The PDK used here is IHP SG13G2 with a modified .lib file: the timing, capacitance and power values were changed, while the .lef, .gds and wire RC files are unchanged. All results below are for the modified .lib, and differ from what the original PDK gives.

--- src/rtl/mul_pkg.sv ---
// ---------------------------------------------------------------------------
// mul_pkg: op encoding and widths shared by the multiply issue/result stages.
// Rev 1.0
// ---------------------------------------------------------------------------
`default_nettype none

package mul_pkg;

  localparam int XLEN   = 32;
  localparam int PROD_W = 64;

  typedef enum logic [1:0] {
    MUL    = 2'd0,
    MULH   = 2'd1,
    MULHSU = 2'd2,
    MULHU  = 2'd3
  } mul_op_e;

endpackage

`default_nettype wire

--- src/rtl/mul_sign_corr.sv ---
// ---------------------------------------------------------------------------
// mul_sign_corr: high-word correction turning an unsigned product into a signed one.
// Rev 1.0
// ---------------------------------------------------------------------------
`default_nettype none

module mul_sign_corr
  import mul_pkg::*;
(
  input  mul_op_e         op_i,
  input  logic [XLEN-1:0] a_i,
  input  logic [XLEN-1:0] b_i,
  output logic [XLEN-1:0] corr_o
);

  // A negative operand read as unsigned adds 2^32 * (other operand) to the
  // product, so its high word is over by exactly that other operand.
  always_comb begin
    corr_o = '0;
    case (op_i)
      MULH:    corr_o = (a_i[XLEN-1] ? b_i : '0) + (b_i[XLEN-1] ? a_i : '0);
      MULHSU:  corr_o =  a_i[XLEN-1] ? b_i : '0;
      default: corr_o = '0;
    endcase
  end

endmodule

`default_nettype wire

--- src/rtl/mul_result_stage.sv ---
// ---------------------------------------------------------------------------
// mul_result_stage: two-stage valid/ready pipe producing MUL/MULH/MULHSU/MULHU results.
// Rev 1.0
// ---------------------------------------------------------------------------
`default_nettype none

module mul_result_stage
  import mul_pkg::*;
#(
  parameter int TAG_W = 5
) (
  input  logic              clk,
  input  logic              rst_n,
  input  logic              in_valid,
  output logic              in_ready,
  input  mul_op_e           in_op,
  input  logic [XLEN-1:0]   in_a,
  input  logic [XLEN-1:0]   in_b,
  input  logic [PROD_W-1:0] in_product,
  input  logic [TAG_W-1:0]  in_tag,
  output logic              out_valid,
  input  logic              out_ready,
  output logic [XLEN-1:0]   out_result,
  output logic [TAG_W-1:0]  out_tag
);

  logic              v1_q;
  mul_op_e           op1_q;
  logic [TAG_W-1:0]  tag1_q;
  logic [XLEN-1:0]   lo1_q;
  logic [XLEN-1:0]   hi1_q;
  logic [XLEN-1:0]   corr1_q;
  logic              v2_q;
  logic [XLEN-1:0]   result_q;
  logic [TAG_W-1:0]  tag2_q;

  logic              adv1;
  logic              adv2;
  logic [XLEN-1:0]   corr_d;
  logic [XLEN-1:0]   result_d;

  assign adv2     = !v2_q || out_ready;
  assign adv1     = !v1_q || adv2;
  assign in_ready = adv1;

  mul_sign_corr u_sign_corr (
    .op_i   (in_op),
    .a_i    (in_a),
    .b_i    (in_b),
    .corr_o (corr_d)
  );

  assign result_d = (op1_q == MUL) ? lo1_q : (hi1_q - corr1_q);

  // Payloads load only alongside a valid so bubbles keep their last value.
  always_ff @(posedge clk) begin
    if (!rst_n) begin
      v1_q     <= 1'b0;
      op1_q    <= MUL;
      tag1_q   <= '0;
      lo1_q    <= '0;
      hi1_q    <= '0;
      corr1_q  <= '0;
      v2_q     <= 1'b0;
      result_q <= '0;
      tag2_q   <= '0;
    end else begin
      if (adv1) begin
        v1_q <= in_valid;
        if (in_valid) begin
          op1_q   <= in_op;
          tag1_q  <= in_tag;
          lo1_q   <= in_product[XLEN-1:0];
          hi1_q   <= in_product[PROD_W-1:XLEN];
          corr1_q <= corr_d;
        end
      end
      if (adv2) begin
        v2_q <= v1_q;
        if (v1_q) begin
          result_q <= result_d;
          tag2_q   <= tag1_q;
        end
      end
    end
  end

  assign out_valid  = v2_q;
  assign out_result = result_q;
  assign out_tag    = tag2_q;

endmodule

`default_nettype wire

--- config.mk ---
export PLATFORM = ihp-sg13g2
export DESIGN_NAME = mul_result_stage
export DESIGN_NICKNAME = d
export VERILOG_FILES = /design/src/rtl/mul_pkg.sv /design/src/rtl/mul_sign_corr.sv /design/src/rtl/mul_result_stage.sv
export SDC_FILE = /design/constraint.sdc
export NUM_CORES = 1
export LEC_CHECK = 0
export CAP_MARGIN = 20
export CORE_UTILIZATION = 55
export CTS_BUF_LIST = sg13g2_buf_4 sg13g2_buf_8 sg13g2_buf_16
export CTS_CLUSTER_SIZE = 7
export DETAILED_ROUTE_END_ITERATION = 6
export DONT_BUFFER_PORTS = 1
export GPL_ROUTABILITY_DRIVEN = 0
export GPL_TIMING_DRIVEN = 0
export LIB_FILES = /design/modified/sg13g2_stdcell_typ_1p20V_25C.lib
export PLACE_DENSITY = 0.68
export RECOVER_POWER = 25
export SYNTH_ARGS = -nofsm -noshare
export SYNTH_HDL_FRONTEND = slang
export SYNTH_SLANG_ARGS = --single-unit
--- constraint.sdc ---
create_clock -name clk -period 7.95 [get_ports clk]
set_input_delay 1.1925 -clock clk [delete_from_list [all_inputs] [get_ports clk]]
set_output_delay 1.1925 -clock clk [all_outputs]
set_load 0.02 [all_outputs]
--- ihp-sg13g2_excerpts/config.mk ---
# From ihp-sg13g2/config.mk (excerpt)
# A value set with ?= is a default, which the design's own settings replace.
export DONT_USE_CELLS += \
sg13g2_lgcp_1 \
sg13g2_sighold \
sg13g2_slgcp_1 \
sg13g2_dfrbp_2
export CORE_MARGIN ?= 17.5
export PLACE_DENSITY ?= 0.65
export MIN_ROUTING_LAYER    ?= Metal2
export MAX_ROUTING_LAYER    ?= Metal5
--- ihp-sg13g2_excerpts/tech.lef ---
# From ihp-sg13g2/lef/sg13g2_tech.lef (excerpt)
LAYER Metal2
  TYPE ROUTING ;
  DIRECTION VERTICAL ;
  PITCH 0.48 ;
  WIDTH 0.20 ;
END Metal2
LAYER Metal3
  TYPE ROUTING ;
  DIRECTION HORIZONTAL ;
  PITCH 0.42 ;
  WIDTH 0.20 ;
END Metal3
LAYER Metal4
  TYPE ROUTING ;
  DIRECTION VERTICAL ;
  PITCH 0.48 ;
  WIDTH 0.20 ;
END Metal4
LAYER Metal5
  TYPE ROUTING ;
  DIRECTION HORIZONTAL ;
  PITCH 0.42 ;
  WIDTH 0.20 ;
END Metal5
# From ihp-sg13g2/lef/sg13g2_stdcell.lef (excerpt)
SITE CoreSite
  CLASS CORE ;
  SIZE 0.48 BY 3.78 ;
END CoreSite
--- ihp-sg13g2_excerpts/setRC.tcl ---
# From ihp-sg13g2/setRC.tcl (excerpt)
# kohm/um and pF/um, for estimates until the routed wires are extracted.
set_layer_rc -layer Metal2 -resistance 2.53519E-03 -capacitance 1.69121E-04
set_layer_rc -layer Metal3 -resistance 1.54329E-03 -capacitance 1.82832E-04
set_layer_rc -layer Metal4 -resistance 6.31424E-04 -capacitance 1.66454E-04
set_layer_rc -layer Metal5 -resistance 6.84051E-04 -capacitance 8.57431E-05
set_wire_rc -signal -resistance 2.07259E-03 -capacitance 1.73072E-04
set_wire_rc -clock -resistance 2.48603E-03 -capacitance 1.44812E-04
--- ihp-sg13g2_excerpts/modified/cells.lib ---
/* modified .lib: these are not the original PDK's values */
/* An excerpt, not the whole library; the values are the modified ones that the flow read. Cells:
   for some kinds of gate, the type with the most total area after synthesis (run 1). Some cells of
   the worst setup path after synthesis (run 1) are included. Some of that path's arcs have their
   delay table, with only the index points near the path's slews and loads. Of an arc's conditions,
   only those that set its delay on the path are kept. The other tables are samples, cut to their
   first index points. Everything else is left out. */
/* /design/modified/sg13g2_stdcell_typ_1p20V_25C.lib (modified) */
library (sg13g2_stdcell_typ_1p20V_25C) {
  delay_model : table_lookup;
  capacitive_load_unit (1,pf);
  leakage_power_unit : "1pW";
  time_unit : "1ns";
  voltage_unit : "1V";
  nom_voltage : 1.2;
  power_lut_template (POWER_7x7ds1) {
    variable_1 : input_transition_time;
    variable_2 : total_output_net_capacitance;
  }
  lu_table_template (TIMING_DELAY_7x7ds1) {
    variable_1 : input_net_transition;
    variable_2 : total_output_net_capacitance;
  }
  power_lut_template (passive_POWER_7x1ds1) {
    variable_1 : input_transition_time;
  }
  cell (sg13g2_a21oi_1) {
    area : 9.072;
    cell_leakage_power : 201.48;
    pin (Y) {
      direction : "output";
      function : "!((A1*A2)+B1)";
      internal_power () {
        related_pin : "B1";
        rise_power (POWER_7x7ds1) {
          index_1 ("0.0186, 0.0966, 0.174");
          index_2 ("0.001, 0.0234, 0.039");
          values ( \
            "0.00178587, 0.00214219, 0.00210932", \
            "0.00173854, 0.00194401, 0.00198226", \
            "0.00186117, 0.00188305, 0.00193043" \
          );
        }
      }
    }
    pin (A1) {
      direction : "input";
      capacitance : 0.00355643;
      rise_capacitance : 0.00352339;
      fall_capacitance : 0.00358947;
    }
    pin (A2) {
      direction : "input";
      capacitance : 0.0035984;
      rise_capacitance : 0.00365307;
      fall_capacitance : 0.00354373;
    }
    pin (B1) {
      direction : "input";
      capacitance : 0.00339638;
      rise_capacitance : 0.00347958;
      fall_capacitance : 0.00331319;
    }
  }
  cell (sg13g2_a221oi_1) {
    area : 14.5152;
    pin (Y) {
      direction : "output";
      function : "!((A1*A2)+(B1*B2)+C1)";
      timing () {
        related_pin : "A1";
        timing_sense : negative_unate;
        timing_type : combinational;
        when : "(A2 * !B1 * !B2 * !C1)";
        cell_fall (TIMING_DELAY_7x7ds1) {
          index_1 ("0.0186, 0.0966, 0.174");
          index_2 ("0.001, 0.0234");
          values ( \
            "0.0702963, 0.207419", \
            "0.11978, 0.265127", \
            "0.153055, 0.317869" \
          );
        }
      }
    }
    pin (A1) {
      direction : "input";
      capacitance : 0.00350053;
      rise_capacitance : 0.00347067;
      fall_capacitance : 0.00353038;
    }
    pin (A2) {
      direction : "input";
      capacitance : 0.00354291;
      rise_capacitance : 0.0035999;
      fall_capacitance : 0.00348594;
    }
    pin (B1) {
      direction : "input";
      capacitance : 0.00345095;
      rise_capacitance : 0.00344113;
      fall_capacitance : 0.00346076;
    }
    pin (B2) {
      direction : "input";
      capacitance : 0.0035643;
      rise_capacitance : 0.00364059;
      fall_capacitance : 0.00348801;
    }
    pin (C1) {
      direction : "input";
      capacitance : 0.00336996;
      rise_capacitance : 0.00346138;
      fall_capacitance : 0.00327855;
    }
  }
  cell (sg13g2_and2_1) {
    area : 9.072;
    cell_leakage_power : 170.636;
    pin (X) {
      direction : "output";
      function : "(A*B)";
      timing () {
        related_pin : "A";
        timing_sense : positive_unate;
        timing_type : combinational;
        cell_rise (TIMING_DELAY_7x7ds1) {
          index_1 ("0.0186, 0.0966, 0.174");
          index_2 ("0.001, 0.0234");
          values ( \
            "0.110717, 0.225587", \
            "0.164474, 0.280969", \
            "0.19975, 0.317626" \
          );
        }
      }
    }
    pin (A) {
      direction : "input";
      capacitance : 0.00223745;
      rise_capacitance : 0.00223905;
      fall_capacitance : 0.00223585;
    }
    pin (B) {
      direction : "input";
      capacitance : 0.00223179;
      rise_capacitance : 0.00227876;
      fall_capacitance : 0.00218481;
    }
  }
  cell (sg13g2_buf_1) {
    area : 7.2576;
    cell_leakage_power : 172.095;
    pin (X) {
      direction : "output";
      function : "A";
    }
    pin (A) {
      direction : "input";
      capacitance : 0.00178808;
      rise_capacitance : 0.00181126;
      fall_capacitance : 0.0017649;
    }
  }
  cell (sg13g2_buf_8) {
    area : 23.5872;
    pin (X) {
      direction : "output";
      function : "A";
      timing () {
        related_pin : "A";
        timing_sense : positive_unate;
        timing_type : combinational;
        cell_rise (TIMING_DELAY_7x7ds1) {
          index_1 ("0.0186, 0.0966, 0.174");
          index_2 ("0.001, 0.1872");
          values ( \
            "0.0804534, 0.185344", \
            "0.134897, 0.241481", \
            "0.170317, 0.279729" \
          );
        }
      }
    }
    pin (A) {
      direction : "input";
      capacitance : 0.00676697;
      rise_capacitance : 0.00687999;
      fall_capacitance : 0.00665395;
    }
  }
  cell (sg13g2_dfrbpq_1) {
    area : 48.9888;
    cell_leakage_power : 724.933;
    pin (Q) {
      direction : "output";
      function : "IQ";
      timing () {
        related_pin : "CLK";
        timing_sense : non_unate;
        timing_type : rising_edge;
        cell_rise (TIMING_DELAY_7x7ds1) {
          index_1 ("0.0186, 0.0966, 0.174");
          index_2 ("0.001, 0.0234, 0.039");
          values ( \
            "0.279798, 0.396585, 0.474121", \
            "0.347051, 0.464867, 0.54261", \
            "0.392998, 0.510598, 0.588321" \
          );
        }
      }
    }
    pin (CLK) {
      direction : "input";
      capacitance : 0.00265889;
      rise_capacitance : 0.00285058;
      fall_capacitance : 0.00243526;
      internal_power () {
        rise_power (passive_POWER_7x1ds1) {
          index_1 ("0.0186, 0.0966, 0.174");
          values ( \
            "0.0129248, 0.0124728, 0.0125037" \
          );
        }
      }
    }
    pin (D) {
      direction : "input";
      capacitance : 0.00136284;
      rise_capacitance : 0.00135315;
      fall_capacitance : 0.00137253;
    }
    pin (RESET_B) {
      direction : "input";
      capacitance : 0.00488319;
      rise_capacitance : 0.00489273;
      fall_capacitance : 0.00487524;
    }
    ff (IQ,IQN) {
      clear : "RESET_B'";
      clocked_on : "CLK";
      next_state : "D";
    }
  }
  cell (sg13g2_inv_1) {
    area : 5.4432;
    cell_leakage_power : 110.256;
    pin (Y) {
      direction : "output";
      function : "!(A)";
      timing () {
        related_pin : "A";
        timing_sense : negative_unate;
        timing_type : combinational;
        cell_rise (TIMING_DELAY_7x7ds1) {
          index_1 ("0.0186, 0.0966");
          index_2 ("0.001, 0.0234, 0.039");
          values ( \
            "0.0390729, 0.161304, 0.24346", \
            "0.0756835, 0.24202, 0.32745" \
          );
        }
      }
    }
    pin (A) {
      direction : "input";
      capacitance : 0.00309685;
      rise_capacitance : 0.00315274;
      fall_capacitance : 0.00304097;
    }
  }
  cell (sg13g2_mux2_1) {
    area : 18.144;
    cell_leakage_power : 263.583;
    pin (X) {
      direction : "output";
      function : "(!S*A0)+(S*A1)";
    }
    pin (A0) {
      direction : "input";
      capacitance : 0.00272494;
      rise_capacitance : 0.00276655;
      fall_capacitance : 0.00268332;
    }
    pin (A1) {
      direction : "input";
      capacitance : 0.00282692;
      rise_capacitance : 0.00286836;
      fall_capacitance : 0.00278547;
    }
    pin (S) {
      direction : "input";
      capacitance : 0.0049493;
      rise_capacitance : 0.00499466;
      fall_capacitance : 0.00490395;
    }
  }
  cell (sg13g2_mux2_2) {
    area : 19.9584;
    pin (X) {
      direction : "output";
      function : "(!S*A0)+(S*A1)";
      timing () {
        related_pin : "S";
        timing_sense : negative_unate;
        timing_type : combinational;
        when : "(A0 * !A1)";
        cell_fall (TIMING_DELAY_7x7ds1) {
          index_1 ("0.0966, 0.174");
          index_2 ("0.001, 0.0468");
          values ( \
            "0.289975, 0.408245", \
            "0.321936, 0.439914" \
          );
        }
      }
    }
    pin (A0) {
      direction : "input";
      capacitance : 0.00271664;
      rise_capacitance : 0.00275532;
      fall_capacitance : 0.00267795;
    }
    pin (A1) {
      direction : "input";
      capacitance : 0.00281776;
      rise_capacitance : 0.00285658;
      fall_capacitance : 0.00277895;
    }
    pin (S) {
      direction : "input";
      capacitance : 0.00494134;
      rise_capacitance : 0.00498683;
      fall_capacitance : 0.00489584;
    }
  }
  cell (sg13g2_nand2_1) {
    area : 7.2576;
    cell_leakage_power : 112.119;
    pin (Y) {
      direction : "output";
      function : "!(A*B)";
      internal_power () {
        related_pin : "B";
        rise_power (POWER_7x7ds1) {
          index_1 ("0.0186, 0.0966, 0.174");
          index_2 ("0.001, 0.0234");
          values ( \
            "0.00187979, 0.00202197", \
            "0.00173278, 0.00189078", \
            "0.00184489, 0.00183136" \
          );
        }
      }
    }
    pin (A) {
      direction : "input";
      capacitance : 0.00291479;
      rise_capacitance : 0.00295692;
      fall_capacitance : 0.00287266;
    }
    pin (B) {
      direction : "input";
      capacitance : 0.0030079;
      rise_capacitance : 0.00312699;
      fall_capacitance : 0.0028888;
    }
  }
  cell (sg13g2_nand3_1) {
    area : 9.072;
    pin (Y) {
      direction : "output";
      function : "!(A*B*C)";
      timing () {
        related_pin : "A";
        timing_sense : negative_unate;
        timing_type : combinational;
        cell_rise (TIMING_DELAY_7x7ds1) {
          index_1 ("0.0186, 0.0966, 0.174, 0.3294");
          index_2 ("0.001, 0.0234, 0.039");
          values ( \
            "0.0415021, 0.144807, 0.214854", \
            "0.0798566, 0.214436, 0.286735", \
            "0.0988889, 0.269767, 0.350398", \
            "0.123879, 0.355984, 0.457177" \
          );
        }
      }
    }
    pin (A) {
      direction : "input";
      capacitance : 0.00290857;
      rise_capacitance : 0.0029449;
      fall_capacitance : 0.00287224;
    }
    pin (B) {
      direction : "input";
      capacitance : 0.00303958;
      rise_capacitance : 0.00314606;
      fall_capacitance : 0.00293311;
    }
    pin (C) {
      direction : "input";
      capacitance : 0.00300896;
      rise_capacitance : 0.00313125;
      fall_capacitance : 0.00288667;
    }
  }
  cell (sg13g2_nor2_1) {
    area : 7.2576;
    cell_leakage_power : 124.385;
    pin (Y) {
      direction : "output";
      function : "!(A+B)";
      timing () {
        related_pin : "A";
        timing_sense : negative_unate;
        timing_type : combinational;
        cell_fall (TIMING_DELAY_7x7ds1) {
          index_1 ("0.174, 0.3294, 0.6408, 1.263");
          index_2 ("0.001, 0.0234");
          values ( \
            "0.101765, 0.242727", \
            "0.132637, 0.324436", \
            "0.174307, 0.444592", \
            "0.227398, 0.612262" \
          );
        }
      }
    }
    pin (A) {
      direction : "input";
      capacitance : 0.0026758;
      rise_capacitance : 0.00265072;
      fall_capacitance : 0.00270088;
    }
    pin (B) {
      direction : "input";
      capacitance : 0.00256877;
      rise_capacitance : 0.00263364;
      fall_capacitance : 0.0025039;
    }
  }
  cell (sg13g2_o21ai_1) {
    area : 9.072;
    cell_leakage_power : 181.095;
    pin (Y) {
      direction : "output";
      function : "!((A1+A2)*B1)";
      timing () {
        related_pin : "A1";
        timing_sense : negative_unate;
        timing_type : combinational;
        cell_rise (TIMING_DELAY_7x7ds1) {
          index_1 ("0.0186, 0.0966, 0.174");
          index_2 ("0.001, 0.0234, 0.039");
          values ( \
            "0.0761993, 0.254935, 0.377322", \
            "0.108697, 0.291876, 0.414586", \
            "0.129828, 0.323492, 0.446651" \
          );
        }
      }
    }
    pin (A1) {
      direction : "input";
      capacitance : 0.00286582;
      rise_capacitance : 0.00294455;
      fall_capacitance : 0.00278708;
    }
    pin (A2) {
      direction : "input";
      capacitance : 0.00283951;
      rise_capacitance : 0.00299841;
      fall_capacitance : 0.00268061;
    }
    pin (B1) {
      direction : "input";
      capacitance : 0.00272819;
      rise_capacitance : 0.00280468;
      fall_capacitance : 0.00265169;
    }
  }
  cell (sg13g2_or2_1) {
    area : 9.072;
    cell_leakage_power : 126.385;
    pin (X) {
      direction : "output";
      function : "(A+B)";
      timing () {
        related_pin : "A";
        timing_sense : positive_unate;
        timing_type : combinational;
        cell_rise (TIMING_DELAY_7x7ds1) {
          index_1 ("0.0186, 0.0966, 0.174");
          index_2 ("0.001, 0.0234");
          values ( \
            "0.100333, 0.217767", \
            "0.166484, 0.28485", \
            "0.209145, 0.329058" \
          );
        }
      }
    }
    pin (A) {
      direction : "input";
      capacitance : 0.00237;
      rise_capacitance : 0.00236093;
      fall_capacitance : 0.00237906;
    }
    pin (B) {
      direction : "input";
      capacitance : 0.00220524;
      rise_capacitance : 0.002255;
      fall_capacitance : 0.00215546;
    }
  }
  cell (sg13g2_tiehi) {
    area : 7.2576;
    cell_leakage_power : 85.3572;
    pin (L_HI) {
      direction : "output";
      function : "1";
    }
  }
  cell (sg13g2_xnor2_1) {
    area : 14.5152;
    cell_leakage_power : 214.244;
    pin (Y) {
      direction : "output";
      function : "!(A^B)";
    }
    pin (A) {
      direction : "input";
      capacitance : 0.00646506;
      rise_capacitance : 0.00650323;
      fall_capacitance : 0.00642689;
    }
    pin (B) {
      direction : "input";
      capacitance : 0.00585156;
      rise_capacitance : 0.00587605;
      fall_capacitance : 0.00582706;
    }
  }
  cell (sg13g2_xor2_1) {
    area : 14.5152;
    pin (X) {
      direction : "output";
      function : "(A^B)";
      timing () {
        related_pin : "A";
        timing_sense : non_unate;
        timing_type : combinational;
        cell_rise (TIMING_DELAY_7x7ds1) {
          index_1 ("0.0186, 0.0966, 0.174");
          index_2 ("0.001, 0.0234");
          values ( \
            "0.062837, 0.204014", \
            "0.0934534, 0.239431", \
            "0.11219, 0.269244" \
          );
        }
      }
    }
    pin (A) {
      direction : "input";
      capacitance : 0.00660706;
      rise_capacitance : 0.0066857;
      fall_capacitance : 0.00652841;
    }
    pin (B) {
      direction : "input";
      capacitance : 0.00590595;
      rise_capacitance : 0.00599929;
      fall_capacitance : 0.00581262;
    }
  }
}
# results with the modified .lib
**Yosys cells after proc, flatten, opt, wreduce, memory -nomap -nowiden**

Cells that the tools add are included.

- Bits of input ports: 139
- Bits in registers: 142
- Word-level logic and storage cells: 24
- Output and inout bits: 39

- Reduce and logical (&&, ||, !) cells: 7
- $add $sub $neg: 2
- Equal/unequal tests: 2
- Multiplexer cells: 4

Operators by type and width:

| operator | number |
|---|---|
| two-way mux 32 bit | 3 |
| one-hot mux 32 bit (2 select lines) | 1 |
| adder 32 bit | 1 |
| subtractor 32 bit | 1 |
| AND reduction 2 bit | 2 |
| == test 2 x 1 -> 1 bit, second input constant | 1 |
| == test 2 bit, second input constant | 1 |
| logical NOT 1 bit | 2 |
| logical NOT 2 bit | 1 |
| logical OR 1 bit | 2 |

**Longest topological paths before layout**

Gate-level depths: netlist (run 1).

- Depth after elaboration: 4
- Gate-level depth with buffers: 16
- Mapped depth without buffers: 12

**By module**

A second synthesis (run 1) with hierarchy kept.

- Cells, all modules: 1503
- Area total of the unflattened synthesis: 20851.5 µm²

Modules (own cells, without submodules):

| module | cells an instance | seq. area each (µm²) | area each (µm²) | times used |
|---|---|---|---|---|
| mul_result_stage | 897 | 6956.4 | 15084.8 | 1 |
| mul_sign_corr | 606 | 0.0 | 5766.7 | 1 |

**Least setup slack after synthesis (run 1)**

OpenSTA, ideal clock, no wires.

- Path type: input to register
- Start point: in in_a[31]
- End point: reg corr1_q[30]
- Data arrival time: 3.778 ns
- Buffers on the path: 2
- Stages on the path: 14
- Path slack: 3.941 ns
- Library setup time: 0.230 ns
- Required time: 7.720 ns
- Cells stage by stage: buf_8 -> nand2_1 -> xor2_1 -> nand4_1 -> nand3_1 -> nand4_1 -> nand3_1 -> buf_8 -> a221oi_1 -> a221oi_1 -> nor2_1 -> o21ai_1 -> mux2_2 -> a21oi_2

- Longest elaborated chain between the ends: 3

Ends and longest elaborated chain:

| item | line | text |
|---|---|---|
| start, declared | mul_result_stage.sv:17 | `input logic [XLEN-1:0] in_a,` |
| two-way mux 32 bit (*) | mul_sign_corr.sv:21, mul_sign_corr.sv:22 |  |
| adder 32 bit | mul_sign_corr.sv:21 | `MULH: corr_o = (a_i[XLEN-1] ? b_i : '0) + (b_i[XLEN-1] ? a_i : '0);` |
| one-hot mux 32 bit (2 select lines) (*) | mul_sign_corr.sv:20 | `case (op_i)` |
| end signal, assigned | mul_result_stage.sv:75 | `corr1_q <= corr_d;` |
| end, declared | mul_result_stage.sv:32 | `logic [XLEN-1:0] corr1_q;` |

Every way passes the cells marked *; elsewhere a longest branch is shown, timed or not.
A chain may end at the register's enable or synchronous reset.

**Worst setup path after layout (run 1)**

- Start point: in in_b[31]
- End point: reg corr1_q[11]

- Longest elaborated chain between the ends: 3

Ends and longest elaborated chain:

| item | line | text |
|---|---|---|
| start, declared | mul_result_stage.sv:18 | `input logic [XLEN-1:0] in_b,` |
| two-way mux 32 bit | mul_sign_corr.sv:21 |  |
| adder 32 bit | mul_sign_corr.sv:21 |  |
| one-hot mux 32 bit (2 select lines) | mul_sign_corr.sv:20 |  |

No other way between the ends.

**Use of the excerpt's cells after synthesis (run 1)**

Cells by type:

| cell | number | area of all instances (µm²) |
|---|---|---|
| dfrbpq_1 | 142 | 6956.4 |
| nand2_1 | 303 | 2199.1 |
| a21oi_1 | 177 | 1605.7 |
| o21ai_1 | 136 | 1233.8 |
| buf_1 | 132 | 958.0 |
| xnor2_1 | 61 | 885.4 |
| nor2_1 | 119 | 863.7 |
| xor2_1 | 32 | 464.5 |
| nand3_1 | 46 | 417.3 |
| a221oi_1 | 28 | 406.4 |
| and2_1 | 43 | 390.1 |
| inv_1 | 38 | 206.8 |
| mux2_1 | 7 | 127.0 |
| or2_1 | 11 | 99.8 |
| buf_8 | 4 | 94.3 |
| mux2_2 | 1 | 20.0 |
| tiehi | 1 | 7.3 |
| other types (19) | 269 | 2760.3 |
| total | 1550 | 19695.9 |

**Worst setup path after synthesis (run 1), arc by arc**

OpenSTA, ideal clock, no wires.

- Path type: input to register
- Input arrival: 1.1925 ns

Arcs:

| cell | pins | edges | input transition (ns) | output load (pF) | cell delay (ns) |
|---|---|---|---|---|---|
| buf_8 | A->X | rise->rise | 0.0000 | 0.0290 | 0.0832 |
| nand2_1 | A->Y | rise->fall | 0.0390 | 0.0065 | 0.0980 |
| xor2_1 | A->X | fall->rise | 0.0847 | 0.0096 | 0.1448 |
| nand4_1 | B->Y | rise->fall | 0.1180 | 0.0122 | 0.3174 |
| nand3_1 | A->Y | fall->rise | 0.2826 | 0.0090 | 0.1930 |
| nand4_1 | B->Y | rise->fall | 0.1597 | 0.0029 | 0.2079 |
| nand3_1 | A->Y | fall->rise | 0.1483 | 0.0069 | 0.1343 |
| buf_8 | A->X | rise->rise | 0.1070 | 0.0170 | 0.1489 |
| a221oi_1 | A1->Y | rise->fall | 0.0378 | 0.0135 | 0.1600 |
| a221oi_1 | B1->Y | fall->rise | 0.1731 | 0.0172 | 0.4019 |
| nor2_1 | A->Y | rise->fall | 0.3851 | 0.0028 | 0.1565 |
| o21ai_1 | A1->Y | fall->rise | 0.1157 | 0.0050 | 0.1470 |
| mux2_2 | S->X | rise->fall | 0.1150 | 0.0069 | 0.3129 |
| a21oi_2 | A1->Y | fall->rise | 0.0651 | 0.0014 | 0.0801 |

- Data arrival time: 3.7783 ns
- Required time: 7.7196 ns
- Path slack: 3.9413 ns

# results with the modified .lib
==> summary.md, run 1 <==
| Metric | Value |
|---|---|
| Status | finished, violations left |
| Violated checks | fanout limit |
| Drt initial violations | 740 |
| Largest net degree at the start of global routing | 17 |
| Hpwl dp | 42500 um |
| Vias | 11400 |
| Port Buffer Count | 0 |
| Synth cell types | 36 |
| Fraction of layout cells with a size suffix above 1 | under 10% |
| Int Power | 1.94 mW |
| Placed cell areas | between 20000 and 25000 um^2 |
| Syn_area_per_cell | approximately 13 um^2 |
| Area Growth Syn to Fin | 17.0% |
| Dominant cells by area after synthesis | dfrbpq_1, nand2_1, a21oi_1 |
| Syn Std Cell Area | 19700 um^2 |
| Post-CTS sizing | 0 |
| Worst slew pin tran | about 0.76 ns |
| # rows | a little under 50 |
| Worst Hold Class | reg -> reg |
| Core area | between 30000 and 40000 um^2 |
| Min Tclk post-route | about 5.5 ns |
| Critical Path Source Type | input port |
| Clock network power share | between 30% and 40% |
| Yosys top cell area share | a little over a third |
| Register Area | between 6000 and 7000 um^2 |
| TAP cells | 0 |
| Peak VDD IR | approximately 1700 uV |
| Cell count after synthesis | 1550 |
| Gr usage total | a little over an eighth |
| Final slew viol count | 0 |
| CTS max path bufs | 3 |
| Total congestion overflow | 0 |
| Ys flop type | dfrbpq_1 |
| Via/cell ratio | between 6 and 7 |
| Sw frac | 19.7% |
| Cell Pwr Density | ~110 nW/um^2 |
| Final setup skew | between 0.008 and 0.009 ns |
| Yosys warns | 1 |
| Max-cap violations | 0 |
| Die W | about 220 um |
| Inserted Clock Buffers | 49 |
| Final core occ | 66.0% |
| Fmax achieved | 183 MHz |
| Reg clk slew, reported paths | about 0.040 ns |
| Fin crit share | between 60 and 70% |
| CTS Root Cell | buf_8 |
| Postcts setup bufs | 0 |
| DRC errors left | 0 |
| Global-route wire length before repair | between 70000 and 80000 um |
| Final setup fails | 0 |
| Comb power frac | 13.6% |
| Fin area | about 23000 um^2 |
| FF+latch count, synth | 142 |
| CTS Hold Bufs | 0 |
| Setup_tns | 0 ns |
| Clk sinks | around 140 |
| Worst skew pair latency | 0.51 ns |
| Max FO, Critical Path | 8 |
| CP Class | in -> reg |
| Post-Route WL | between 50000 and 60000 um |
| Sequential share of the synthesized area | approximately a third |
| CP Capture Type | flip-flop |
| Total power | roughly 2.4 mW |
| I/O pins | around 180 |
| Fillers | approximately 1900 |
| CTS tree | done |
| DRT antenna net count | 0 |
| Pleak | about 1200 nW |
| Max transition margin | 69.8% |
| H-Tree Depth | 5 |
| Die Span Y | 224 um |
| Initial Utilization | a little under three fifths |
| Routed len/inst | 28.0 um |
| NumNets Final | approximately 2000 |
| Max-fanout violation count | 1 |
| Antenna violations before repair | 0 |
| Area of the multi-input gates | 11300 um^2 |
| Final hold violations | 0 |
| DRT Pass-1 Iters | 5 |
| Sequential share of power | 49.9% |
| Unrepaired setup endpoints after global routing | false |
| Number of global-route vias before repair | about 11000 |
| Die footprint | a little over 50000 um^2 |
| Leading area contributor after synthesis | dfrbpq_1 |
| Critical Path AT | roughly 5.7 ns |
| Worst EP required | just over 8 ns |
| Reported net switching power | between 0.4 and 0.5 mW |
| N_diodes | 0 |
[stage by stage]
step / setup WS, ns / hold slack, ns / std cells
after floorplan: 3.94 / 0.496 / 1691
after CTS: 2.56 / 0.547 / 1840
after global routing: 2.21 / 0.578 / 1840
after detailed placement: 2.01 / 0.528 / 1777
after global placement: 3.13 / 0.520 / 1691
final: 2.49 / 0.550 / 1840
[routing by layer]
layer	vias to the layer above	wire length [um]	global-route usage [%]
Metal5	-	48	0
Metal4	6	3450	0.625
Metal3	431	23100	21.2
Metal2	5260	24900	33.2
Metal1	5746	-	-
[cells in the mapped netlist, drive strengths merged (32+ instances only)]
library cell  count
nand3            46
buf             151
dfrbpq          142
nor2            120
o21ai           136
nor2b            55
a21oi           180
and2             43
a22oi            32
inv              38
nor3             52
xor2             32
nand2b           43
xnor2            61
nand2           305
[worst max-delay path: stages]
cell	delay, ns
buf_8	0.08
buf_4	0.14
buf_1	0.27
buf_2	0.25
buf_1	0.35
buf_1	0.32
buf_1	0.39
buf_1	0.26
buf_1	0.38
buf_1	0.27
buf_1	0.33
buf_1	0.26
buf_1	0.34
nand2_1	0.21
xnor2_1	0.16
xnor2_1	0.12
a221oi_1	0.27
nor3_1	0.12
[cells in the final DEF (no fill, tap or decap), types with 4 or more instances in the layout]
cell type    n
buf_1      218
nand3_1     46
tiehi      142
dfrbpq_1   142
a22oi_1     32
nand4_1     14
nor2b_1     53
nor2_1     119
nor3_1      51
buf_4       16
a21oi_1    177
and3_1       8
nand3b_1     4
and4_1       5
xor2_1      32
mux2_1       7
nand2b_1    43
buf_16      16
nand2_1    303
a221oi_1    28
xnor2_1     61
and2_1      43
o21ai_1    136
a21o_1      26
buf_2       13
buf_8       37
or2_1       11
inv_1       38
nor4_1       5
[registers in the layout, indices dropped and copies added, names as in the netlist]
name / count
tag1_q: 5
op1_q: 2
out_result: 32
out_tag: 5
corr1_q: 32
hi1_q: 32
out_valid: 1
lo1_q: 32
v1_q: 1
[cell type report]
class                   count  share of cell area (%)
plain buffers             151                    5.20
flip-flops and latches    142                    30.2
repair buffers             86                    2.71
inverters                  38                   0.897
tie cells                 142                    4.47
multi-input cells        1218                    49.1
clock buffers              63                    7.41
[power by group through the flow]
stage | logic, mW | clock network (mW) | registers, mW
after floorplan | 0.236 | 0 | 1.21
after global placement | 0.303 | 0 | 1.22
after detailed placement | 0.323 | 0 | 1.22
after CTS | 0.325 | 0.887 | 1.21
after global routing | 0.368 | 0.925 | 1.21
final | 0.330 | 0.883 | 1.21
[worst paths after layout]
| check | startpoint | slack [ns] | cells after the start | to |
|---|---|---|---|---|
| setup / recovery | in_b[31] | 2.49 | 18 | corr1_q[11] |
| hold / removal | lo1_q[12] | 0.55 | 2 | lo1_q[12] |
| setup reg to reg | out_valid | 4.12 | 9 | lo1_q[2] |
| hold reg to reg | lo1_q[12] | 0.55 | 2 | lo1_q[12] |
[logic make-up (layout without fill, tap and decap cells)]
family | after synthesis | count (layout) | synth area share [%]
mux | 8 | 8 | 0.746
other cells | 1 | 142 | 0.0368
buf+inv | 189 | 338 | 7.14
simple gates | 715 | 715 | 29.8
compound gates | 402 | 402 | 20.1
flops | 142 | 142 | 35.3
xor+xnor | 93 | 93 | 6.85
No activity file was read; power rests on OpenSTA's default activity.
==> run 2: changes to the inputs <==
ABC_AREA = 1   (was unset)
PLACE_DENSITY = 0.69   (was 0.68)
clock period = 5.67 ns   (was 7.95 ns; I/O delays follow)
# results with the modified .lib
==> summary.md, run 2 <==
| Metric | Value |
|---|---|
| Status | finished, violations left |
| Violated checks | fanout limit |
| CTS tree | done |
| Antenna violations before repair | 0 (unchanged) |
| Die footprint | 43300 um^2 (-14%) |
| Fraction of layout cells with a size suffix above 1 | 6.23% (+1.2 points) |
| Reg clk slew, reported paths | 0.04 ns (about the same) |
| Worst Hold Class | in -> reg |
| Worst EP required | 5.91 ns (-2.31 ns) |
| Final slew viol count | 0 (unchanged) |
| Setup_tns | 0 ns (unchanged) |
| H-Tree Depth | 5 (unchanged) |
| CP Class | in -> reg |
| N_diodes | 0 (unchanged) |
| WL Metal2 | 18800 um (-25%) |
| DRT antenna net count | 0 (unchanged) |
| CTS Root Cell | buf_8 |
| WP buf/inv | 3 (-10) |
| Fin area | 19700 um^2 (-15%) |
| FF-to-FF setup slack | 0.69 ns (-3.43 ns) |
| Most frequent cell on the critical path | o21ai_1 |
| Max-cap violations | 0 (unchanged) |
| Metal3 WL post-DR | 19100 um (-17%) |
| Most frequent cells in the layout | o21ai_1, a21oi_1, inv_1 |
| Cells after DPL | 1488 (-16%) |
| Dominant cells by area after synthesis | dfrbpq_1, o21ai_1, a21oi_1 |
| Reg-to-reg endpoint | out_result[30] |
| DRT Pass-1 Iters | 5 (unchanged) |
| CTS max path bufs | 3 (unchanged) |
| Largest delay contributor family on the critical path | compound AO/OA/AOI/OAI gates |
| Peak VDD IR | 3220 uV (+88%) |
| Hpwl dp | 31900 um (-25%) |
| Die W | 208 um (-7.2%) |
| Yosys warns | 1 (unchanged) |
| Critical Path AT | 5.38 ns (-0.35 ns) |
| Leading area contributor after synthesis | dfrbpq_1 |
| Max-fanout violation count | 1 (unchanged) |
| Hold path depth | 2 (unchanged) |
| DRC errors left | 0 (unchanged) |
| Inserted Clock Buffers | 49 (unchanged) |
| Core area | 29300 um^2 (-16%) |
| Cell Pwr Density | 167 nW/um^2 (+59%) |
| Synth cell types | 29 (-19%) |
| Final Non-Filler Cells | 1557 (-15%) |
| Yosys top cell area share | 42.3% (+6.9 points) |
| Origin of the worst min-delay path | in_product[4] |
| Number of global-route vias before repair | 8962 (-19%) |
| Commonest cells in the netlist | o21ai_1, a21oi_1, inv_1, nand2_1, dfrbpq_1 |
| Placed cell areas | 17900 um^2 (-16%) |
| Final hold violations | 0 (unchanged) |
| Critical Path Source Type | input port |
| Ys flop type | dfrbpq_1 |
| Sequential share of the synthesized area | 42.3% (+6.9 points) |
| Total power | 3.29 mW (+36%) |
| Worst r2r src | corr1_q[0] |
| Crit-path max cell delay | 0.26 ns (-0.13 ns) |
| Max FO, Critical Path | 8 (unchanged) |
| Most common cell after layout, fill and taps aside | o21ai_1 |
| TAP cells | 0 (unchanged) |
| Clk sinks | 142 (unchanged) |
| Worst slew pin tran | 0.427 ns (-0.332 ns) |
| Max transition margin | 83.0% (+13 points) |
| Top-count cell post-synth | o21ai_1 |
| CTS Hold Bufs | 0 (unchanged) |
| Final setup skew | 0.0112 ns (+0.00311 ns) |
| Vias | 8859 (-23%) |
| Max layer used | Metal5 |
| Port Buffer Count | 0 (unchanged) |
| Drt initial violations | 420 (-43%) |
| Routed len/inst | 24.9 um (-11%) |
| Area Growth Syn to Fin | 19.5% |
| Setup WS post-layout | 0.535 ns (-1.95 ns) |
| FF+latch count, synth | 142 (unchanged) |
| Hold Path End | lo1_q[4] |
| Die Span Y | 208 um (-7.2%) |
| # rows | 45 (-8.2%) |
| FF-to-FF path depth | 26 (+17) |
| Total congestion overflow | 0 (unchanged) |
| Syn Std Cell Area | 16500 um^2 (-16%) |
| Fin crit share | about 91% |
| Post-Route WL | 38800 um (-25%) |
| I/O pins | 178 (unchanged) |
| Worst skew pair latency | 0.52 ns (about the same) |
| Cell count after synthesis | 1288 (-17%) |
| Via/cell ratio | 5.69 (-8.5%) |
| Final setup fails | 0 (unchanged) |
| Global-route wire length before repair | 57500 um (-26%) |
| Min Tclk post-route | 5.14 ns |
| Largest net degree at the start of global routing | 17 (unchanged) |
| CP max-delay cell | o21ai_1 |
| CP Capture Type | flip-flop |
| Pleak | 1040 nW (-16%) |
| Initial Utilization | 56.2% (-0.21 points) |
| Gr usage total | 11.7% (-1.7 points) |
| Unrepaired setup endpoints after global routing | false |
| Fmax achieved | approximately 200 MHz |
| Post-place setup slack | -0.144 ns (-2.16 ns) |
| NumNets Final | 1684 (-14%) |
| Syn_area_per_cell | 12.8 um^2 (+0.58%) |
| Routed wl Metal4 | 935 um (-73%) |
[run 2: kinds of logic after synthesis]
group,Yosys count,synth area share [%]
simple gates,362,17.3
flops,142,42.3
compound gates,488,27.6
xor+xnor,34,3.00
buf+inv,261,9.77
other cells,1,0.0441
[run 2: worst max path at each step]
stage | slack [ns] | end | start | cells after the start
2_1_floorplan | 0.76 | corr1_q[29] | in_b[31] | 28
3_3_place_gp | 0.17 | corr1_q[31] | in_b[31] | 27
3_5_place_dp | -0.14 | corr1_q[31] | in_a[31] | 27
4_1_cts | 0.38 | corr1_q[31] | in_a[31] | 27
5_1_grt | 0.07 | corr1_q[31] | in_a[31] | 27
6_report | 0.53 | corr1_q[31] | in_a[31] | 27
[run 2: through the flow]
step,util [%],hold WS [ns]
finish,67.1,0.536
global route,67.1,0.502
floorplan,-,0.499
global placement,59.7,0.522
CTS,66.9,0.522
detailed placement,61.1,0.530
[run 2: timing repair]
item                       in CTS  in global routing
setup endpoints to repair       0                  2
gates resized for setup         0                  1
setup buffers                   0                  3
[run 2: cell type report]
type,instances,area [um^2]
multi-input combinational,884,7890
tie,142,1030
buffer,68,555
fill,1516,9640
clock buffer,63,1710
timing repair buffer,65,472
inverter,193,1050
sequential,142,6960
[run 2: worst reg2reg max path, stage delays in order, from the launching register on]
cell and delay [ns]:
dfrbpq_1 0.37, inv_1 0.10, nor2_1 0.12, o21ai_1 0.23
a21oi_1 0.18, nor3_1 0.27, o21ai_1 0.20, o21ai_1 0.18
nand2_1 0.23, o21ai_1 0.22, a21oi_1 0.18, nor3_1 0.22
o21ai_1 0.12, nor2_1 0.13, o21ai_1 0.10, nor2_1 0.13
o21ai_1 0.12, nor2_2 0.11, o21ai_1 0.13, o21ai_1 0.20
a21oi_1 0.22, o21ai_1 0.25, a21oi_2 0.16, o21ai_1 0.17
xnor2_1 0.12, o21ai_1 0.15, a21oi_1 0.12
[run 2: where the power goes]
group | switching (mW) | internal [mW]
clock | 0.345 | 0.898
combinational | 0.234 | 0.100
sequential | 0.0344 | 1.68
total | 0.613 | 2.67
[run 2: layer usage]
layer	track usage, %	vias to the layer above
Metal1	-	4727
Metal5	0	-
Metal2	26.5	3974
Metal4	0	8
Metal3	20.7	150
==> run 3: changes to the inputs <==
PLACE_DENSITY = 0.68   (was 0.69)
SYNTH_HIERARCHICAL = 1   (was unset)
# results with the modified .lib
==> summary.md, run 3 <==
| Metric | Value |
|---|---|
| DRT antenna net count | 0 (unchanged) |
| Yosys top cell area share | 41.2% (-1.1 points) |
| Final setup skew | 0.00963 ns (-0.00160 ns) |
| Sequential share of the synthesized area | 41.2% (-1.1 points) |
| Crit-path max cell delay | 0.28 ns (+0.02 ns) |
| Cell count after synthesis | 1332 (+3.4%) |
| Final hold violations | 0 (unchanged) |
| Comb power frac | 10.7% (+0.5 points) |
| DRC errors left | 0 (unchanged) |
| Largest delay contributor family on the critical path | compound AO/OA/AOI/OAI gates |
| Violated checks | fanout limit |
| Reg-to-reg endpoint | out_result[28] |
| Number of global-route vias before repair | 8989 (+0.30%) |
| Status | finished, violations left |
| Most frequent cells in the layout | o21ai_1, a21oi_1, inv_1 |
| Worst EP required | 5.95 ns (+0.04 ns) |
| Max FO, Critical Path | 8 (unchanged) |
| Top-count cell post-synth | o21ai_1 |
| FF-to-FF setup slack | 0.68 ns (about the same) |
| Critical Path Source Type | input port |
| Fmax achieved | 192 MHz (-1.3%) |
| # rows | 45 (unchanged) |
| CP max-delay cell | nand3_1 |
| Port Buffer Count | 0 (unchanged) |
| Die W | 210 um (+1.1%) |
| Fin crit share | 91.8% (+1.2 points) |
| Clock network power share | 37.3% (-0.5 points) |
| Fin area | 20100 um^2 (+2.1%) |
| CTS tree | done |
| Drt initial violations | 560 (+33%) |
| Placed cell areas | 18400 um^2 (+2.5%) |
| Hold path depth | 2 (unchanged) |
| Vias | 9110 (+2.8%) |
| Sequential share of power | 52.0% (about the same) |
| Via/cell ratio | 5.69 (about the same) |
| Initial Utilization | 56.8% (+0.66 points) |
| Hpwl dp | 33700 um (+5.8%) |
| Final slew viol count | 0 (unchanged) |
| Post-synthesis mux area share | 0% (unchanged) |
| NumNets Final | 1727 (+2.6%) |
| Max transition margin | 81.1% (-1.9 points) |
| Min Tclk post-route | 5.20 ns (+0.0673 ns) |
| Largest net degree at the start of global routing | 17 (unchanged) |
| I/O pins | 178 (unchanged) |
| CP Capture Type | flip-flop |
| CP Class | in -> reg |
| Area Growth Syn to Fin | 18.9% |
| WP buf/inv | 2 (-1) |
| Total congestion overflow | 0 (unchanged) |
| Sw frac | 18.4% (-0.26 points) |
| Post-CTS sizing | 0 (unchanged) |
| Ys flop type | dfrbpq_1 |
| Post-place setup slack | 0.0301 ns (+0.174 ns) |
| Pleak | 1050 nW (+0.56%) |
| Worst Hold Class | in -> reg |
| Inserted Clock Buffers | 49 (unchanged) |
| Worst r2r src | corr1_q[0] |
| Cell Pwr Density | 164 nW/um^2 (-2.0%) |
| Core area | 29700 um^2 (+1.4%) |
| Origin of the worst min-delay path | in_product[22] |
| DRT Pass-1 Iters | 5 (unchanged) |
| Die footprint | 44200 um^2 (+2.1%) |
| Post-Route WL | 40100 um (+3.3%) |
| Reported net switching power | 0.604 mW (-1.3%) |
| N_diodes | 0 (unchanged) |
| Most frequent cell on the critical path | o21ai_1 |
| Worst slew pin tran | 0.474 ns (+0.0474 ns) |
| Die Span Y | 210 um (+1.1%) |
| Final setup fails | 0 (unchanged) |
| TAP cells | 0 (unchanged) |
| Peak VDD IR | 2210 uV (-31%) |
| Syn Std Cell Area | 16900 um^2 (+2.6%) |
| Clk sinks | 142 (unchanged) |
| Setup_tns | 0 ns (unchanged) |
| Synth cell types | 25 (-14%) |
| Reg clk slew, reported paths | 0.04 ns (about the same) |
| Antenna violations before repair | 0 (unchanged) |
| Leading area contributor after synthesis | dfrbpq_1 |
| Most common cell after layout, fill and taps aside | o21ai_1 |
| Postcts setup bufs | 0 (unchanged) |
| Critical Path AT | 5.48 ns (+0.10 ns) |
| CTS Hold Bufs | 0 (unchanged) |
| CTS max path bufs | 3 (unchanged) |
| FF+latch count, synth | 142 (unchanged) |
| Yosys warns | 4 (+3) |
| Dominant cells by area after synthesis | dfrbpq_1, o21ai_1, a21oi_1 |
| Max-cap violations | 0 (unchanged) |
| Setup WS post-layout | 0.467 ns (-0.0673 ns) |
| Gr usage total | 12.0% (+0.26 points) |
| Xor/xnor share of the synthesized area | 2.84% (-0.16 points) |
| Worst skew pair latency | 0.52 ns (about the same) |
| Simple-gate share of the synthesized area | 17.6% (+0.30 points) |
| Routed len/inst | 25.1 um (+0.55%) |
| Fraction of layout cells with a size suffix above 1 | 7.44% (+1.2 points) |
| Post-synthesis compound-gate area fraction | 27.8% (+0.14 points) |
| H-Tree Depth | 5 (unchanged) |
| Largest family of logic cells by synthesized area | compound AO/OA/AOI/OAI gates |
| Commonest cells in the netlist | o21ai_1, a21oi_1, inv_1, nand2_1, dfrbpq_1 |
| Max-fanout violation count | 1 (unchanged) |
| Unrepaired setup endpoints after global routing | false |
| Global-route wire length before repair | 60200 um (+4.6%) |
| WHS | 0.528 ns (-0.00760 ns) |
| Int Power | 2.68 mW (+0.37%) |
| Syn_area_per_cell | 12.7 um^2 (-0.81%) |
| FF-to-FF path depth | 23 (-12%) |
| Hold Path End | lo1_q[22] |
| CTS Root Cell | buf_8 |
[run 3: final cells by class]
class | instances | area, um^2
fill | 1548 | 9640
buffer | 68 | 626
timing repair buffer | 64 | 464
clock buffer | 63 | 1710
inverter | 208 | 1150
multi-input combinational | 913 | 8140
tie | 142 | 1030
sequential | 142 | 6960
[run 3: worst max path at each step]
stage,start,to,slack [ns],cells after the start
4_1_cts,in_b[31],corr1_q[31],0.57,26
2_1_floorplan,in_a[31],corr1_q[23],0.95,25
3_3_place_gp,in_a[31],corr1_q[31],0.26,25
6_report,in_b[31],corr1_q[31],0.47,26
5_1_grt,in_b[31],corr1_q[31],0.09,26
3_5_place_dp,in_b[31],corr1_q[31],0.03,26
[run 3: kinds of logic (layout without fill, tap and decap cells)]
group / count (synthesis) / after routing
compound gates: 505 / 505
xor+xnor: 33 / 33
buf+inv: 276 / 403
flops: 142 / 142
other cells: 1 / 142
simple gates: 375 / 375
[run 3: power by group through the flow]
stage	combinational (mW)	clock (mW)	sequential, mW
floorplan	0.252	0	1.72
global placement	0.323	0	1.73
detailed placement	0.344	0	1.73
CTS	0.347	1.23	1.71
global route	0.397	1.28	1.72
finish	0.351	1.23	1.71
[run 3: metrics by stage]
step / cells / power [mW] / util (%)
after floorplan: 1473 / 1.97 / -
after global placement: 1473 / 2.05 / 60.3
after detailed placement: 1536 / 2.07 / 61.8
after CTS: 1599 / 3.29 / 67.5
after global routing: 1600 / 3.39 / 67.6
final: 1600 / 3.29 / 67.6
[run 3: per-layer routing]
| layer | routed length [um] | global-route usage, % | vias to the layer above |
|---|---|---|---|
| Metal5 | 0 | 0 | - |
| Metal4 | 1350 | 0.210 | 0 |
| Metal2 | 20500 | 29.3 | 4086 |
| Metal1 | - | - | 4822 |
| Metal3 | 18300 | 19.4 | 202 |
